$ cat src/rtl/sample_scheduler.sv
// Two-channel waveform-table sample scheduler: round-robin arbitration of
// table reads into per-channel valid/ready holding registers, one 3-cycle transaction at a time.
module sample_scheduler #(
  parameter int N    = 32,
  parameter int size = 12,
  parameter int PW   = 16,
  localparam int AW  = $clog2(N)
) (
  input  logic            clk,
  input  logic            rst,
  input  logic            enable,
  input  logic [PW-1:0]   step0,
  input  logic [PW-1:0]   step1,
  output logic            mem_read,
  output logic [AW-1:0]   mem_address,
  input  logic [size-1:0] mem_sample,
  output logic [size-1:0] out0,
  output logic [size-1:0] out1,
  output logic            out0_valid,
  output logic            out1_valid,
  input  logic            out0_ready,
  input  logic            out1_ready,
  output logic [1:0]      dbg_state
);

  // Handshake: a sample transfers on a rising edge where outk_valid and outk_ready
  // are both 1; valid never drops without that transfer, and data is stable while valid.
  typedef enum logic [1:0] {IDLE = 2'd0, READ = 2'd1, CAPTURE = 2'd2} state_t;

  state_t        state, state_nxt;
  logic          grant, grant_nxt;
  logic          last;
  logic [PW-1:0] phase0, phase1;
  logic          req0, req1;
  logic [AW-1:0] addr0, addr1;

  assign req0      = !out0_valid;
  assign req1      = !out1_valid;
  assign addr0     = phase0[PW-1 -: AW];
  assign addr1     = phase1[PW-1 -: AW];
  assign mem_read  = (state == READ);
  assign dbg_state = state;

  always_comb begin
    state_nxt = state;
    grant_nxt = grant;
    case (state)
      IDLE: begin
        if (enable && (req0 || req1)) begin
          state_nxt = READ;
          // Tie goes to the channel not served last; otherwise the lone requester.
          grant_nxt = (req0 && req1) ? ~last : req1;
        end
      end
      READ:    state_nxt = CAPTURE;
      CAPTURE: state_nxt = IDLE;
      default: state_nxt = IDLE;
    endcase
  end

  always_ff @(posedge clk or posedge rst) begin
    if (rst) begin
      state       <= IDLE;
      grant       <= 1'b0;
      last        <= 1'b1;
      phase0      <= '0;
      phase1      <= '0;
      mem_address <= '0;
      out0        <= '0;
      out1        <= '0;
      out0_valid  <= 1'b0;
      out1_valid  <= 1'b0;
    end else begin
      state <= state_nxt;
      grant <= grant_nxt;
      if (state == IDLE && state_nxt == READ)
        mem_address <= grant_nxt ? addr1 : addr0;
      if (out0_valid && out0_ready) out0_valid <= 1'b0;
      if (out1_valid && out1_ready) out1_valid <= 1'b0;
      // The granted channel is never valid here, so this cannot collide with a consume.
      if (state == CAPTURE) begin
        last <= grant;
        if (grant) begin
          out1       <= mem_sample;
          out1_valid <= 1'b1;
          phase1     <= phase1 + step1;
        end else begin
          out0       <= mem_sample;
          out0_valid <= 1'b1;
          phase0     <= phase0 + step0;
        end
      end
    end
  end

endmodule

$ cat config.mk
export PLATFORM = asap7
export DESIGN_NAME = sample_scheduler
export DESIGN_NICKNAME = d
export VERILOG_FILES = /design/src/rtl/sample_scheduler.sv
export SDC_FILE = /design/constraint.sdc
export NUM_CORES = 1
export LEC_CHECK = 0
export ABC_AREA = 1
export BUFFER_PORTS_ARGS = -buffer_cell BUFx2_ASAP7_75t_R
export CAP_MARGIN = 25
export CELL_PAD_IN_SITES_DETAIL_PLACEMENT = 1
export CELL_PAD_IN_SITES_GLOBAL_PLACEMENT = 2
export CORE_ASPECT_RATIO = 0.7
export CORE_MARGIN = 3
export CORE_UTILIZATION = 38
export CORNER = TC
export DETAILED_ROUTE_END_ITERATION = 8
export PLACE_DENSITY_LB_ADDON = 0.1
export SLEW_MARGIN = 20
export SYNTH_ARGS = -nofsm -noshare
export SYNTH_HDL_FRONTEND = slang
export SYNTH_SLANG_ARGS = --single-unit
$ cat constraint.sdc
# times in ps, capacitances in fF
create_clock -name clk -period 405 [get_ports clk]
set_clock_uncertainty 15 [all_clocks]
set_input_delay 0 -clock clk [delete_from_list [all_inputs] [get_ports clk]]
set_output_delay 0 -clock clk [all_outputs]
set_load 10 [all_outputs]
==> results of run 1 <==
## synth_stat cells, drive strengths merged
cell type	instances
INV	106
NOR2	100
NAND2	70
DFFASRHQN	67
AOI21	56
AO21	45
OAI21	42
XOR2	31
XNOR2	13
OA21	12
BUF	11
AOI211	6
OA22	6
AND2	5
OAI22	4
AOI22	2
FA	2
NAND3	2
OR2	2
AND3	1
TIEHI	1
## path summary, 6_finish.rpt
path	end	from	cells after the start
max in group asynchronous	last	rst	7
min reg2reg	mem_address[4]	mem_address[4]	1
min in group asynchronous	out1[5]	rst	7
max	phase0[0]	dbg_state[0]	7
max reg2reg	phase0[0]	dbg_state[0]	7
min	phase0[14]	step0[14]	6
## through the flow
step,setup slack [ps],cells,utilization,hold slack [ps]
after floorplan,108,650,-,-18.2
after global placement,98.5,809,0.450,-1.47
after detailed placement,93.3,809,0.450,-1.57
after CTS,74.0,969,0.515,0.00704
after global routing,55.9,970,0.515,2.00
final,68.9,970,0.515,1.45
## layer usage
metal  vias up  routed length (um)
M3         252                 883
M6           0                   0
M2        3279                 849
M4          55                 219
M1        2346                   -
M7           -                   0
M5           0                  49
## area by class of cell
class / instances / area [um2]
clock buffers: 11 / 1.30
clock inverters: 5 / 0.423
fillers: 1438 / 91.5
inverters: 106 / 4.78
multi-input cells: 399 / 42.9
flip-flops and latches: 67 / 25.4
well taps: 84 / 2.45
tie cells: 67 / 2.93
repair buffers: 231 / 17.0
## report_power, final
group	switching [mW]	total [mW]	internal, mW
logic	0.698	1.13	0.430
clock network	0.0803	0.145	0.0643
registers	0.0857	0.410	0.324
total	0.864	1.68	0.819
## worst max-delay path, stage by stage (launching register included)
cell and delay (ps):
DFFASRHQNx1 77, NAND2x1 36, NOR2x1 22, BUFx3 48, NAND2x1 32, BUFx2 25, XOR2x2 22, BUFx2 19
## flip-flops by register name, indices dropped and copies added (netlist names)
name,cells
out1_valid,1
grant,1
mem_address,5
out0,12
phase1,16
out0_valid,1
last,1
dbg_state,2
out1,12
phase0,16
## logic make-up after synthesis
group | after synthesis | share of synthesized area
adders and majority gates | 2 | 0.00552
DFF | 67 | 0.343
other | 1 | 0.000591
buffers and inverters | 117 | 0.0763
xor gates and xnor gates | 44 | 0.0966
AOI/OAI and AO/OA | 173 | 0.262
and+or+nand+nor | 180 | 0.216
## what timing repair did
| action | in CTS | in global routing |
|---|---|---|
| endpoints found under the setup margin | 0 | 0 |
| hold buffers | 144 | 1 |
| endpoints found under the hold margin | 85 | 1 |
==> results.json, run 1 <==
{
  "grt_pass1_vias": 5857,
  "slew_violations": 0,
  "final_cell_mix": "BUFx2 (227), NOR2x1 (99), INVx1 (96)",
  "hpwlAfterDp_mm": 1.47,
  "ctsLongestPathBuffers": 2,
  "ff2ff_setup_slack_ps": 69,
  "setup_viol": 0,
  "min_path_type": "primary input to register",
  "status": "completed",
  "std_cell_rows": 42,
  "hold_viol": 0,
  "finalPower_mw": 1.68,
  "yosys.area.top_type": "DFFASRHQNx1",
  "syn-instance-count": 584,
  "fin_setup_tns_ps": 0,
  "cts_sinks": 67,
  "clk_pin_slew_ps": 24,
  "htree_num_levels": 3,
  "grt_use_m4": 0.0359,
  "power_density_mw_per_mm2": 17300,
  "cts-root-buf": "BUFx4",
  "crit_fanout": 39,
  "cp-end-kind": "register",
  "clock.fmax_mhz": 2980,
  "period_share": 0.830,
  "p_leak_nw": 63.6,
  "layout.nets": 932,
  "wirelength_mm": 2.00,
  "ys_seq_elements": 67,
  "layout-drive-gt1-share": 0.363,
  "synth_top_area_share": 0.343,
  "initial_core_util": 0.392,
  "drt_iter0_markers": 50,
  "track_usage": 0.0613,
  "area_growth_pct": 31.3,
  "max-slew-margin-rel": 0.479,
  "num_vias": 5932,
  "synth_cell_types": 27,
  "grt_start_max_net_pins": 41,
  "rsz0062_at_grt": "no",
  "cts_resized": 0,
  "max_slew.worst_pin.slew_ps": 167,
  "critPathKind": "register to register",
  "viasPerCell": 6.12,
  "peakVddDrop_v": 0.00723,
  "dieWidth_um": 22.7,
  "dieArea_um2": 401,
  "clk_latency_ps": 66,
  "wire_per_inst_um": 2.06,
  "diodes": 0,
  "core-area_um2": 189,
  "grt_pass1_wl_mm": 3.14,
  "die_h_um": 17.7,
  "cp-start-kind": "register",
  "use_m3": 0.110,
  "drv_cap": 0,
  "port_buffers": 82,
  "busiest_layer": "M2",
  "cts_tree": "done",
  "place_area_um2": 84.9,
  "synth.area.top_cells": "DFFASRHQNx1 (34%), NOR2x1 (12%), AOI21x1 (8.8%)",
  "critical_path_required_ps": 441,
  "arrival_ps": 372,
  "place_congestion": 0.525,
  "period_minus_slack_ps": 336,
  "grt-ovfl-total": 0,
  "numCtsBuffers": 9,
  "drc": 0,
  "netlist_area_um2": 74.0,
  "final_common_cell": "BUFx2",
  "cts_setup_buffers": 0,
  "ios": 83,
  "ant_nets": 0,
  "first_pass_iters": 4,
  "gr-usage-m2": 0.140,
  "avgSynthCellArea_um2": 0.127,
  "fin_area_um2": 97.1,
  "ys.warnings.count": 1,
  "ys_seq_area_frac": 0.343
}
No activity file was read; power rests on OpenSTA's default activity.
==> inputs of run 2 (changes only) <==
- CORE_UTILIZATION: 38 -> 34
- clock period: 405 -> 276 ps (I/O delays scaled with it)
==> results.json, run 2 (synthesized netlist as in run 1, its figures left out) <==
{
  "fin_cells": 1018,
  "final_cell_mix": "BUFx2 (210), NOR2x1 (95), INVx1 (92)",
  "num_vias": 6038,
  "power.share.combinational": 0.695,
  "violations": "setup timing",
  "wire_per_inst_um": 1.98,
  "diodes": 0,
  "area_growth_pct": 38.9,
  "layout-drive-gt1-share": 0.408,
  "cp-end-kind": "register",
  "layout_setup_ws_ps": -7.72,
  "hold_viol": 0,
  "clk_latency_ps": 66,
  "clock.fmax_mhz": 3520,
  "grt_start_max_net_pins": 41,
  "reg_top3": "phase0 (16), phase1 (16)",
  "crit_fanout": 4,
  "drv_cap": 0,
  "viasPerCell": 5.93,
  "p_leak_nw": 72.4,
  "fin_area_um2": 103,
  "ios": 83,
  "arrival_ps": 317,
  "core-area_um2": 209,
  "std_cell_rows": 44,
  "numCtsBuffers": 9,
  "place_congestion": 0.531,
  "grt_pass1_vias": 6228,
  "pwr-share-seq": 0.226,
  "drc": 0,
  "dp_cells": 857,
  "grt-ovfl-total": 0,
  "status": "finished with violations",
  "max_slew.worst_pin.slew_ps": 79.9,
  "first_pass_iters": 4,
  "ant_nets": 0,
  "ctsLongestPathBuffers": 2,
  "peakVddDrop_v": 0.00435,
  "layout.nets": 976,
  "switching_power_mw": 1.31,
  "swShare": 0.496,
  "rsz0062_at_grt": "yes",
  "grt_pass1_wl_mm": 3.21,
  "track_usage": 0.0571,
  "port_buffers": 82,
  "htree_num_levels": 3,
  "min_path_type": "primary input to register",
  "dieArea_um2": 433,
  "critPathKind": "register to register",
  "final_common_cell": "BUFx2",
  "p_int_mw": 1.33,
  "clk_pin_slew_ps": 26,
  "slew_violations": 0,
  "holdWs_ps": 1.64,
  "hold-path-cell-count": 5,
  "place_area_um2": 89.6,
  "setup_viol": 15,
  "power_density_mw_per_mm2": 25700,
  "max-slew-margin-rel": 0.750,
  "cp-start-kind": "register",
  "drt_iter0_markers": 49,
  "cts_sinks": 67,
  "period_share": 1.03,
  "critical_path_required_ps": 309,
  "dieWidth_um": 23.6,
  "wirelength_mm": 2.01,
  "cts_tree": "done",
  "finalPower_mw": 2.64,
  "rr_worst_depth": 8,
  "cts-root-buf": "BUFx4",
  "die_h_um": 18.3,
  "clkPwrFrac": 0.079,
  "initial_core_util": 0.354,
  "period_minus_slack_ps": 284,
  "hpwlAfterDp_mm": 1.57
}
[run 2: changes by cell type in the layout (fill, tap and decap cells not counted), moves of 2 or more]
cell / before / now
BUFx3: 3 / 61
BUFx2: 227 / 210
NAND2x1: 70 / 65
NAND2x2: 0 / 5
INVx1: 96 / 92
NOR2x1: 99 / 95
NOR2x2: 1 / 5
BUFx24: 0 / 2
INVx3: 2 / 4
INVx4: 2 / 4
[run 2: path summary, 6_finish.rpt]
path                                start             end  slack (ps)
setup / recovery                phase0[4]       phase0[6]          -8
hold / removal                  step1[11]      phase1[11]           2
setup reg to reg                phase0[4]       phase0[6]          -8
hold reg to reg            mem_address[2]  mem_address[2]          41
max in group asynchronous             rst            last         194
min in group asynchronous             rst         out0[0]          14
[run 2: worst max-delay path: stages (launching register included)]
cell	delay, ps
DFFASRHQNx1	80
INVx2	17
NAND2x1	16
AOI21x1	23
NOR2x1	17
AOI21x1	28
BUFx3	27
AO21x1	18
OA22x2	22
[run 2: cell type report]
type | count | area (um2)
Fill cell | 1518 | 106
Multi-Input combinational cell | 399 | 43.5
Sequential cell | 67 | 25.4
Timing Repair Buffer | 275 | 21.8
Inverter | 106 | 4.88
Tie cell | 67 | 2.93
Tap cell | 88 | 2.57
Clock buffer | 11 | 1.30
Clock inverter | 5 | 0.423
[run 2: power groups by stage]
stage	sequential, mW	combinational (mW)	clock (mW)
after floorplan	0.595	1.35	0
after global placement	0.600	1.70	0
after CTS	0.595	1.83	0.215
after detailed placement	0.604	1.71	0
final	0.596	1.83	0.209
after global routing	0.608	1.93	0.224
[run 2: through the flow]
stage | setup TNS (ps) | worst slack [ps] | utilization
2_1_floorplan | -14.5 | -9.08 | -
3_3_place_gp | -1.88 | -1.11 | 0.428
3_5_place_dp | -42.3 | -6.26 | 0.428
4_1_cts | -61.6 | -9.15 | 0.488
5_1_grt | -272 | -19.3 | 0.492
6_report | -53.8 | -7.72 | 0.492
[run 2: routing by layer]
metal | up-vias | wire length, um | global-route usage
M7 | - | 0 | 0
M6 | 0 | 0 | 0
M5 | 0 | 66 | 0.0151
M4 | 49 | 199 | 0.0317
M3 | 215 | 869 | 0.102
M2 | 3340 | 877 | 0.131
M1 | 2434 | - | -
[run 2: repair_timing]
item                       4_1_cts  5_1_grt
hold endpoints to repair       126        1
pin swaps                       29       16
setup buffers                   12        5
resized for setup                7        7
hold buffers                   127        1
setup endpoints to repair       17       35
